### config.mk
export PLATFORM = asap7
export DESIGN_NAME = mult_seq_flat
export DESIGN_NICKNAME = d
export VERILOG_FILES = /design/src/rtl/mult_pkg.sv /design/src/rtl/mult_seq_if.sv /design/src/rtl/mult_seq_dp.sv /design/src/rtl/mult_seq.sv /design/src/flat_wrapper.sv
export SDC_FILE = /design/constraint.sdc
export NUM_CORES = 1
export LEC_CHECK = 0
export ABC_AREA = 1
export ABC_CLOCK_PERIOD_IN_PS = 548
export BUFFER_PORTS_ARGS = -buffer_cell BUFx2_ASAP7_75t_R
export CORE_MARGIN = 1
export CORE_UTILIZATION = 62
export CORNER = BC
export CTS_CLUSTER_DIAMETER = 25
export DETAILED_ROUTE_END_ITERATION = 16
export PLACE_DENSITY = 0.8
export REMOVE_ABC_BUFFERS = 1
export SETUP_SLACK_MARGIN = 15.0
export SKIP_LAST_GASP = 1
export SLEW_MARGIN = 20
export SYNTH_ARGS = -nofsm -noshare
export SYNTH_HDL_FRONTEND = slang
export SYNTH_SLANG_ARGS = --single-unit
### constraint.sdc
# times in ps, capacitances in fF
create_clock -name clock -period 548 [get_ports clock]
set_input_delay 27.4 -clock clock [delete_from_list [all_inputs] [get_ports clock]]
set_output_delay 27.4 -clock clock [all_outputs]
set_load 3 [all_outputs]
### src/rtl/mult_pkg.sv
// Shared definitions for the sequential multiplier: FSM state encoding and width limits.
package mult_pkg;

  localparam int unsigned MULT_MIN_WIDTH = 4;
  localparam int unsigned MULT_MAX_WIDTH = 64;

  typedef enum logic [1:0] {
    IDLE = 2'd0,
    BUSY = 2'd1,
    DONE = 2'd2
  } state_e;

endpackage

### src/rtl/mult_seq_if.sv
// Request/response bundle between a multiplier client (master) and mult_seq (slave).
interface mult_seq_if #(
  parameter int unsigned WIDTH = 32
) ();

  logic             enable;
  logic             is_signed;
  logic [WIDTH-1:0] multiplicand;
  logic [WIDTH-1:0] multiplier;
  logic [WIDTH-1:0] result;
  logic [WIDTH-1:0] result_hi;
  logic             ready;
  logic             exception;
  logic             busy;

  modport master (
    output enable, is_signed, multiplicand, multiplier,
    input  result, result_hi, ready, exception, busy
  );

  modport slave (
    input  enable, is_signed, multiplicand, multiplier,
    output result, result_hi, ready, exception, busy
  );

endinterface

### src/rtl/mult_seq_dp.sv
// Multiplier datapath: operand magnitude/sign capture, radix-2 shift-add accumulator,
// and sign restoration of the full-width product with overflow detection.
module mult_seq_dp #(
  parameter int unsigned WIDTH = 32
) (
  input  logic             clock,
  input  logic             reset_n,
  input  logic             start_c,
  input  logic             step_c,
  input  logic             is_signed,
  input  logic [WIDTH-1:0] multiplicand,
  input  logic [WIDTH-1:0] multiplier,
  output logic [WIDTH-1:0] prod_lo_c,
  output logic [WIDTH-1:0] prod_hi_c,
  output logic             exception_c
);

  localparam int unsigned PW = 2 * WIDTH;

  logic [WIDTH-1:0] mcand_q, mcand_d;
  logic [PW-1:0]    acc_q, acc_d;
  logic             neg_q, neg_d;
  logic             signed_q, signed_d;

  logic [WIDTH-1:0] mag_a_c, mag_b_c;
  logic [WIDTH:0]   sum_c;
  logic [PW-1:0]    acc_step_c;
  logic [PW-1:0]    prod_c;

  // Magnitudes; the most-negative value maps onto 2^(WIDTH-1) without loss.
  always_comb begin
    mag_a_c = (is_signed && multiplicand[WIDTH-1]) ? (~multiplicand + WIDTH'(1)) : multiplicand;
    mag_b_c = (is_signed && multiplier[WIDTH-1])   ? (~multiplier + WIDTH'(1))   : multiplier;
  end

  // Upper half accumulates, lower half holds the not-yet-consumed multiplier bits.
  always_comb begin
    sum_c      = {1'b0, acc_q[PW-1:WIDTH]} +
                 (acc_q[0] ? {1'b0, mcand_q} : {(WIDTH + 1){1'b0}});
    acc_step_c = {sum_c, acc_q[WIDTH-1:1]};
  end

  always_comb begin
    mcand_d  = mcand_q;
    acc_d    = acc_q;
    neg_d    = neg_q;
    signed_d = signed_q;
    if (start_c) begin
      mcand_d  = mag_a_c;
      acc_d    = {{WIDTH{1'b0}}, mag_b_c};
      neg_d    = is_signed && (multiplicand[WIDTH-1] ^ multiplier[WIDTH-1]);
      signed_d = is_signed;
    end else if (step_c) begin
      acc_d = acc_step_c;
    end
  end

  always_ff @(posedge clock or negedge reset_n) begin
    if (!reset_n) begin
      mcand_q  <= '0;
      acc_q    <= '0;
      neg_q    <= 1'b0;
      signed_q <= 1'b0;
    end else begin
      mcand_q  <= mcand_d;
      acc_q    <= acc_d;
      neg_q    <= neg_d;
      signed_q <= signed_d;
    end
  end

  // Product as it will stand after the current step; meaningful on the final step.
  always_comb begin
    prod_c      = (neg_q && (acc_step_c != '0)) ? (~acc_step_c + PW'(1)) : acc_step_c;
    prod_lo_c   = prod_c[WIDTH-1:0];
    prod_hi_c   = prod_c[PW-1:WIDTH];
    exception_c = signed_q ? (prod_hi_c != {WIDTH{prod_lo_c[WIDTH-1]}})
                           : (prod_hi_c != '0);
  end

endmodule

### src/rtl/mult_seq.sv
// Sequential radix-2 multiplier: IDLE/BUSY/DONE control, iteration counter and
// registered result/handshake outputs around the mult_seq_dp datapath.
module mult_seq
  import mult_pkg::*;
#(
  parameter int unsigned WIDTH = 32
) (
  input  logic     clock,
  input  logic     reset_n,
  mult_seq_if.slave bus
);

  localparam int unsigned CNT_W = $clog2(WIDTH + 1);
  localparam logic [CNT_W-1:0] LAST_ITER = CNT_W'(WIDTH - 1);

  state_e           state_q, state_d;
  logic [CNT_W-1:0] counter_q, counter_d;
  logic [WIDTH-1:0] result_q, result_d;
  logic [WIDTH-1:0] result_hi_q, result_hi_d;
  logic             exception_q, exception_d;
  logic             ready_q, ready_d;
  logic             busy_q, busy_d;

  logic             start_c, step_c;
  logic [WIDTH-1:0] prod_lo_c, prod_hi_c;
  logic             exception_c;

  mult_seq_dp #(.WIDTH(WIDTH)) u_dp (
    .clock        (clock),
    .reset_n      (reset_n),
    .start_c      (start_c),
    .step_c       (step_c),
    .is_signed    (bus.is_signed),
    .multiplicand (bus.multiplicand),
    .multiplier   (bus.multiplier),
    .prod_lo_c    (prod_lo_c),
    .prod_hi_c    (prod_hi_c),
    .exception_c  (exception_c)
  );

  // Next-state and output decode; results are captured only on the BUSY->DONE edge.
  always_comb begin
    state_d     = state_q;
    counter_d   = counter_q;
    result_d    = result_q;
    result_hi_d = result_hi_q;
    exception_d = exception_q;
    ready_d     = 1'b0;
    start_c     = 1'b0;
    step_c      = 1'b0;
    unique case (state_q)
      IDLE: begin
        if (bus.enable) begin
          start_c   = 1'b1;
          counter_d = '0;
          state_d   = BUSY;
        end
      end
      BUSY: begin
        step_c    = 1'b1;
        counter_d = counter_q + CNT_W'(1);
        if (counter_q == LAST_ITER) begin
          result_d    = prod_lo_c;
          result_hi_d = prod_hi_c;
          exception_d = exception_c;
          state_d     = DONE;
        end
      end
      DONE: begin
        ready_d = 1'b1;
        state_d = IDLE;
      end
      default: state_d = IDLE;
    endcase
    busy_d = (state_d != IDLE);
  end

  always_ff @(posedge clock or negedge reset_n) begin
    if (!reset_n) begin
      state_q     <= IDLE;
      counter_q   <= '0;
      result_q    <= '0;
      result_hi_q <= '0;
      exception_q <= 1'b0;
      ready_q     <= 1'b0;
      busy_q      <= 1'b0;
    end else begin
      state_q     <= state_d;
      counter_q   <= counter_d;
      result_q    <= result_d;
      result_hi_q <= result_hi_d;
      exception_q <= exception_d;
      ready_q     <= ready_d;
      busy_q      <= busy_d;
    end
  end

  assign bus.result    = result_q;
  assign bus.result_hi = result_hi_q;
  assign bus.exception = exception_q;
  assign bus.ready     = ready_q;
  assign bus.busy      = busy_q;

endmodule

### src/flat_wrapper.sv
// flat-port wrapper written by rule: the top's interface ports become plain ports
module mult_seq_flat import mult_pkg::*;
#(
  parameter int unsigned WIDTH = 32
)
  (clock, reset_n, bus_enable, bus_is_signed, bus_multiplicand, bus_multiplier, bus_result, bus_result_hi, bus_ready, bus_exception, bus_busy);
  mult_seq_if #(.WIDTH(WIDTH)) bus_i ();
  input  logic clock;
  input  logic reset_n;
  input wire logic [$bits(bus_i.enable)-1:0] bus_enable;
  input wire logic [$bits(bus_i.is_signed)-1:0] bus_is_signed;
  input wire logic [$bits(bus_i.multiplicand)-1:0] bus_multiplicand;
  input wire logic [$bits(bus_i.multiplier)-1:0] bus_multiplier;
  output wire logic [$bits(bus_i.result)-1:0] bus_result;
  output wire logic [$bits(bus_i.result_hi)-1:0] bus_result_hi;
  output wire logic [$bits(bus_i.ready)-1:0] bus_ready;
  output wire logic [$bits(bus_i.exception)-1:0] bus_exception;
  output wire logic [$bits(bus_i.busy)-1:0] bus_busy;
  assign bus_i.enable = bus_enable;
  assign bus_i.is_signed = bus_is_signed;
  assign bus_i.multiplicand = bus_multiplicand;
  assign bus_i.multiplier = bus_multiplier;
  assign bus_result = bus_i.result;
  assign bus_result_hi = bus_i.result_hi;
  assign bus_ready = bus_i.ready;
  assign bus_exception = bus_i.exception;
  assign bus_busy = bus_i.busy;
  mult_seq #(.WIDTH(WIDTH)) u_core (.clock(clock), .reset_n(reset_n), .bus(bus_i));
endmodule
==> results of run 1 <==
==> timing repair <==
action                     in CTS  in global routing
resized for setup               0                  2
setup buffers                   0                 10
hold endpoints to repair       97                  2
setup endpoints to repair       0                  1
hold buffers                   80                  2
==> Yosys cell counts <==
master       instances  share of area
BUFx12f              5         0.0054
XOR2x1               2         0.0014
AO22x1               1        0.00054
OAI21x1            143          0.069
OA22x2               6         0.0036
AOI22x1              1        0.00060
NAND2x1            246          0.089
AND3x1              40          0.014
AOI21x1             81          0.039
OR2x2                8         0.0029
FAx1                 1        0.00084
OA21x2              16         0.0067
AO32x1              36          0.017
NAND3x2              1         0.0012
AND4x1               7         0.0029
INVx3                1        0.00030
INVx2                8         0.0019
BUFx6f               5         0.0030
BUFx4f               2        0.00096
BUFx3                1        0.00036
AND2x2              35          0.013
DFFASRHQNx1        173           0.27
OR5x1                4         0.0019
OR3x1                4         0.0014
NOR3x2               1         0.0012
NOR3x1              29          0.019
NAND2x2             10         0.0060
TIEHIx1              1        0.00018
NOR2x1             353           0.13
AO21x1             199          0.072
OAI22x1              2         0.0012
NOR2x2              28          0.017
NAND3x1             30          0.020
OR4x1               10         0.0042
INVx1              276          0.050
XOR2x2             156           0.10
XNOR2x2             21          0.014
BUFx2               66          0.020
==> stage by stage <==
stage,worst slack (ps),total power [mW]
after floorplan,-284,4.86
after global placement,42.4,5.27
after detailed placement,37.1,5.32
after CTS,29.3,5.74
after global routing,15.0,5.99
final,28.1,5.80
==> final cells by class <==
type / count / area share
tie cells: 173 / 0.0278
repair buffers: 243 / 0.0688
flip-flops and latches: 173 / 0.241
inverters: 285 / 0.0464
multi-input cells: 1471 / 0.579
clock inverters: 13 / 0.00783
clock buffers: 18 / 0.0130
well taps: 146 / 0.0157
==> cells by family after synthesis <==
logic type / after synthesis
buffers and inverters: 364
AND/OR/NAND/NOR: 806
adder cells (fa/ha/maj): 1
other: 1
AO/OA/AOI/OAI: 485
XOR/XNOR: 179
flip-flops: 173
==> critical path: cells and delay by family (launching register included) <==
family / cells / cell delay [ps]
and+or+nand+nor: 16 / 217
buffers and inverters: 4 / 96
DFF: 1 / 43
xor gates and xnor gates: 1 / 27
AOI/OAI and AO/OA: 5 / 97
==> power breakdown <==
group / leakage (nW) / switching (mW) / internal, mW
logic: 127 / 2.61 / 1.77
clock network: 4.35 / 0.204 / 0.199
registers: 19.4 / 0.242 / 0.773
==> per-layer routing <==
metal  GRT usage  up-vias  share of wire
M7             0        -              0
M6             0        0              0
M5        0.0238        2          0.016
M4        0.0274       94           0.12
M3         0.269     1109           0.49
M2         0.339     9778           0.38
M1             -     6920              -
==> placed cells by master (no fill, tap or decap), types with 2 or more instances in the layout <==
master / n
OAI21x1: 143
AND3x1: 39
INVx3: 6
AND2x2: 35
OR2x2: 8
INVx1: 275
BUFx3: 19
AO21x1: 199
DFFASRHQNx1: 173
AND4x1: 7
INVx2: 9
NAND2x1: 246
AO32x1: 36
BUFx10: 17
OA21x2: 16
XOR2x2: 156
NAND2x2: 10
NOR2x2: 28
TIEHIx1: 173
XOR2x1: 2
NAND3x1: 30
OR3x1: 4
NOR2x1: 353
OR5x1: 4
INVx5: 3
XNOR2x2: 21
BUFx2: 215
NOR3x1: 29
OR4x1: 10
OA22x2: 6
BUFx6f: 8
AOI21x1: 81
CKINVDCx6p67: 3
OAI22x1: 2
==> path summary, 6_finish.rpt <==
check	from	to	cells after the start
min	reset_n	u_core.bus.result_hi[3]	4
max in group asynchronous	reset_n	u_core.u_dp.mcand_q[22]	4
min reg2reg	u_core.bus.result[13]	u_core.bus.result[13]	1
min in group clock	bus_multiplier[13]	u_core.u_dp.acc_q[13]	5
max	u_core.u_dp.acc_q[0]	u_core.bus.exception	26
max reg2reg	u_core.u_dp.acc_q[0]	u_core.bus.exception	26
==> flip-flops by register name, summed over array words and instances, names as in the netlist <==
signal and cells:
u_core.bus.ready 1, u_core.u_dp.mcand_q 32, u_core.u_dp.neg_q 1, u_core.bus.result_hi 32
u_core.u_dp.signed_q 1, u_core.bus.exception 1, u_core.u_dp.acc_q 64, u_core.bus.result 32
u_core.state_q 2, u_core.counter_q 6, u_core.bus.busy 1
==> results.yml, run 1 <==
critical_path:
  cp_max_fo: 37
  cpPeakStageDelay_ps: 43
  critPathLaunchType: "register"
  critPathKind: "reg -> reg"
  required_ps: 598
  path_common_cell: "NOR2x1"
  end_kind: "register"
  regToRegSetupSlack_ps: 28
  critPathSlowestCell: "DFFASRHQNx1"
  cp_data_arrival_time_ps: 570
sta:
  rsz0062_at_grt: "no"
  finalSetupTns_ps: 0
  setup_violations: 0
  fmax_mhz: 1920
  period_needed_ps: 520
  final-max-slew-violation-count: 0
  finalHoldViolations: 0
  period_share: 0.949
  worst_pin_slew_ps: 178
  relSlewSlack: 0.442
  worst_hold_slack_ps: 1.23
  fin_worst_skew_ps: 5.45
floorplan:
  initial_core_util: 0.624
  chipWidth_um: 21.8
  die_h_um: 21.8
  row_count: 73
  core_area_um2: 390
  dieArea_um2: 475
  io-pin-count: 135
run:
  drv_cap: 0
detailed_routing:
  drt_first_pass_iters: 4
  m4WireLength_um: 617
  drc: 0
  ant_nets: 0
  wire_per_inst_um: 2.09
  dr_wl_m3_um: 2570
  wl_um: 5270
  wl_m2_um: 1990
  via_count: 17900
  drt_iter0_drc: 248
  viasPerCell: 7.10
global_routing:
  grt_pass1_vias: 16300
  grtUsageTotal: 0.135
  grt_max_degree: 107
  grt_remaining_overflow: 0
  grt_pass1_wl_um: 8310
pwr:
  ir_drop_mv: 6.33
  powerDensity_nw_per_um2: 21300
  p_leak_nw: 151
synthesis:
  syn-cell-area_um2: 243
  synth_simple_gate_area_share: 0.320
  synth-seq-cells: 173
  yosysSeqAreaShare: 0.270
  synthXorXnorAreaFrac: 0.118
  yosys_warnings: 1
  synthAdderAreaFrac: 0.000840
  synth_compound_area_frac: 0.209
  synth_comb_area_leader: "simple AND/OR/NAND/NOR gates"
  avgSynthCellArea_um2: 0.121
  synth_cell_types: 38
  syn_inst: 2009
layout:
  fill_cells: 2094
  finalNetCount: 2433
  final_util: 0.698
  syn_to_final_growth_pct: 11.9
  antenna_cells: 0
  regArea_um2: 65.6
  drive_above_1_share: 0.239
  stdcell_count: 2522
  final_area_um2: 272
  multi_input_area_um2: 158
run_status:
  status: "complete, no violations"
placed_design:
  place.gp.congestion: 0.634
  hpwl_um: 4150
  placedCellCount: 2399
  io_buffers: 134
  place_area_um2: 259
clock_tree:
  cts_tree: "done"
  htreeDepth: 4
  cts_buffers: 17
  clock_latency_ps: 68
  clk_pin_slew_ps: 15
  cts_sinks: 173
  cts_buffer_depth: 2
  root_buffer: "BUFx4"
hold_path:
  hold_class: "in -> async"
No activity file was read; power rests on OpenSTA's default activity.
==> inputs of run 2 (changes only) <==
--- a/config.mk
+++ b/config.mk
@@ -5,7 +5,6 @@
 export SDC_FILE = /design/constraint.sdc
 export NUM_CORES = 1
 export LEC_CHECK = 0
-export ABC_AREA = 1
 export ABC_CLOCK_PERIOD_IN_PS = 548
 export BUFFER_PORTS_ARGS = -buffer_cell BUFx2_ASAP7_75t_R
 export CORE_MARGIN = 1
@@ -13,7 +12,7 @@
 export CORNER = BC
 export CTS_CLUSTER_DIAMETER = 25
 export DETAILED_ROUTE_END_ITERATION = 16
-export PLACE_DENSITY = 0.8
+export PLACE_DENSITY = 0.81
 export REMOVE_ABC_BUFFERS = 1
 export SETUP_SLACK_MARGIN = 15.0
 export SKIP_LAST_GASP = 1
==> run 2 against run 1 <==
  * Die area fell by 6.4%
  * Register-to-register slack worse by 15 ps
  * Clock skew hardly changed
  * Area after synthesis fell by 7.0%
  * Wire length is 0.59% lower
  * Worst hold slack gained 1.8 ps
  * Critical path depth fell by 7
  * Sequential share of layout area is 1.5 points higher
  * Final area is 5.7% lower
  * Maximum frequency fell by 2.9%
  * Via count grew 0.46%
==> results.yml, run 2 <==
layout:
  mostFrequentLayoutCells: "BUFx2, DFFASRHQNx1, TIEHIx1"
  largest_register_ffs: 64
  syn_to_final_growth_pct: 13.5
  largest_register: "u_core.u_dp.acc_q"
  finalNetCount: 2110
  antenna_cells: 0
  drive_above_1_share: 0.436
  final_common_cell: "BUFx2"
  fill_cells: 1876
sta:
  period_share: 0.977
  fin_worst_skew_ps: 5.47
  final-max-slew-violation-count: 0
  rsz0062_at_grt: "yes"
  layout_setup_ws_ps: 12.7
  fmax_mhz: 1870
  worst_pin_slew_ps: 237
  relSlewSlack: 0.259
  setup_violations: 0
  period_needed_ps: 535
  finalHoldViolations: 0
  worst_hold_slack_ps: 3.08
  finalSetupTns_ps: 0
floorplan:
  io-pin-count: 135
  chipWidth_um: 21.1
  initial_core_util: 0.627
  dieArea_um2: 445
  core_area_um2: 360
  die_h_um: 21.1
  row_count: 70
global_routing:
  grtUsageTotal: 0.142
  grt_remaining_overflow: 0
  grt_pass1_vias: 16000
  grt_pass1_wl_um: 8130
  grt_max_degree: 111
detailed_routing:
  wl_um: 5240
  dr_wl_m3_um: 2590
  drt_iter0_drc: 515
  wire_per_inst_um: 2.39
  wl_m2_um: 1790
  ant_nets: 0
  m4WireLength_um: 734
  drt_first_pass_iters: 6
  drc: 0
  via_count: 18000
  viasPerCell: 8.20
clock_tree:
  cts_tree: "done"
  clk_pin_slew_ps: 14
  cts_buffer_depth: 2
  cts_sinks: 173
  clock_latency_ps: 67
  root_buffer: "BUFx4"
  htreeDepth: 4
  cts_buffers: 17
placed_design:
  pre_cts_slack_ps: -4.69
  io_buffers: 134
  place.gp.congestion: 0.619
  hpwl_um: 3700
synthesis:
  synth-seq-cells: 173
  syn-cell-area_um2: 226
  yosys_warnings: 1
  synth_top_area_cell: "DFFASRHQNx1"
  synth_cell_types: 55
  ys.flop_type: "DFFASRHQNx1"
  avgSynthCellArea_um2: 0.133
  yosysSeqAreaShare: 0.290
  synth_top_cells_by_count: "DFFASRHQNx1, OA21x2, XNOR2x2"
  syn_inst: 1699
  yosysMostFrequentCell: "DFFASRHQNx1"
  synth_top_area_share: 0.290
  async_flop_share: 1.00
  synth_area_leaders: "DFFASRHQNx1, XNOR2x2, OA21x2"
critical_path:
  critPathKind: "reg -> reg"
  end_kind: "register"
  cp_max_fo: 42
  regToRegSetupSlack_ps: 13
  required_ps: 607
  cp_data_arrival_time_ps: 594
  critPathLaunchType: "register"
hold_path:
  hold_class: "in -> reg"
run_status:
  status: "complete, no violations"
run:
  drv_cap: 0
[run 2: cell types whose count changed in the layout (fill, tap and decap cells not counted), moves of 28 or more]
| cell | change |
|---|---|
| NOR2x1 | -280 |
| NAND2x1 | -167 |
| OA21x2 | +150 |
| INVx1 | -139 |
| XNOR2x2 | +135 |
| XOR2x2 | -113 |
| OAI21x1 | -107 |
| AO21x1 | -94 |
| OR3x1 | +53 |
| OR2x2 | +45 |
| BUFx3 | +44 |
| AOI21x1 | -31 |
| NOR2x2 | -28 |
[run 2: area by class of cell]
cell class / instances / area (µm²) / area share
clock buffer: 21 / 4.13 / 0.0161
clock inverter: 11 / 1.97 / 0.00768
inverter: 137 / 6.01 / 0.0234
multi-input combinational: 1253 / 145 / 0.565
sequential: 173 / 65.6 / 0.256
tap: 140 / 4.08 / 0.0159
tie: 173 / 7.57 / 0.0295
timing repair buffer: 286 / 22.3 / 0.0869
[run 2: final timing paths]
kind / depth (start not counted) / end / from
worst min-delay path: 5 / u_core.u_dp.mcand_q[1] / bus_multiplicand[1]
worst min register to register: 1 / u_core.counter_q[5] / u_core.counter_q[5]
max in group asynchronous: 4 / u_core.bus.exception / reset_n
min in group asynchronous: 4 / u_core.u_dp.mcand_q[18] / reset_n
worst max-delay path: 19 / u_core.bus.exception / u_core.u_dp.acc_q[0]
worst max register to register: 19 / u_core.bus.exception / u_core.u_dp.acc_q[0]
[run 2: cell families (layout without fill, tap and decap cells)]
family / after synthesis / in the layout / synth area share
and+or+nand+nor: 517 / 518 / 0.219
buffers and inverters: 274 / 455 / 0.0727
AOI/OAI and AO/OA: 505 / 506 / 0.258
other: 1 / 173 / 0.000194
adders and majority gates: 27 / 27 / 0.0160
DFF: 173 / 173 / 0.290
xor gates and xnor gates: 202 / 202 / 0.144
[run 2: repair_timing]
action | 4_1_cts | 5_1_grt
setup buffers | 17 | 11
pin swaps | 30 | 21
resized for setup | 7 | 4
endpoints found under the hold margin | 105 | 0
gates cloned | 2 | 1
setup endpoints to repair | 16 | 8
hold buffers | 80 | 0
[run 2: metrics by stage]
step,instance area [µm²],utilization,cells
detailed placement,241,0.669,2051
CTS,255,0.708,2182
floorplan,223,-,1734
finish,256,0.712,2194
global placement,241,0.669,2051
global route,256,0.712,2194
[run 2: critical path, cell delays in order (launching register included)]
cell	delay (ps)
DFFASRHQNx1	49
BUFx6f	20
BUFx6f	22
OR5x1	47
AO33x2	34
OR2x2	19
OR4x1	34
NAND2x1	20
BUFx3	17
AOI211x1	20
AOI211x1	31
AND3x4	31
BUFx3	18
AO221x1	28
XOR2x2	32
NAND2x1	7
OA21x2	13
AO221x1	22
OR4x1	27
OA31x2	17
[run 2: routing by layer]
layer,vias up,global-route usage,part of all wire
M7,-,0,0
M6,0,0,0
M5,2,0.0301,0.024
M4,123,0.0291,0.14
M3,1494,0.288,0.49
M2,9860,0.348,0.34
M1,6506,-,-
Power of run 2 is not shown: default switching activity piles up to over one toggle a cycle in this logic, so the estimate is an artifact.
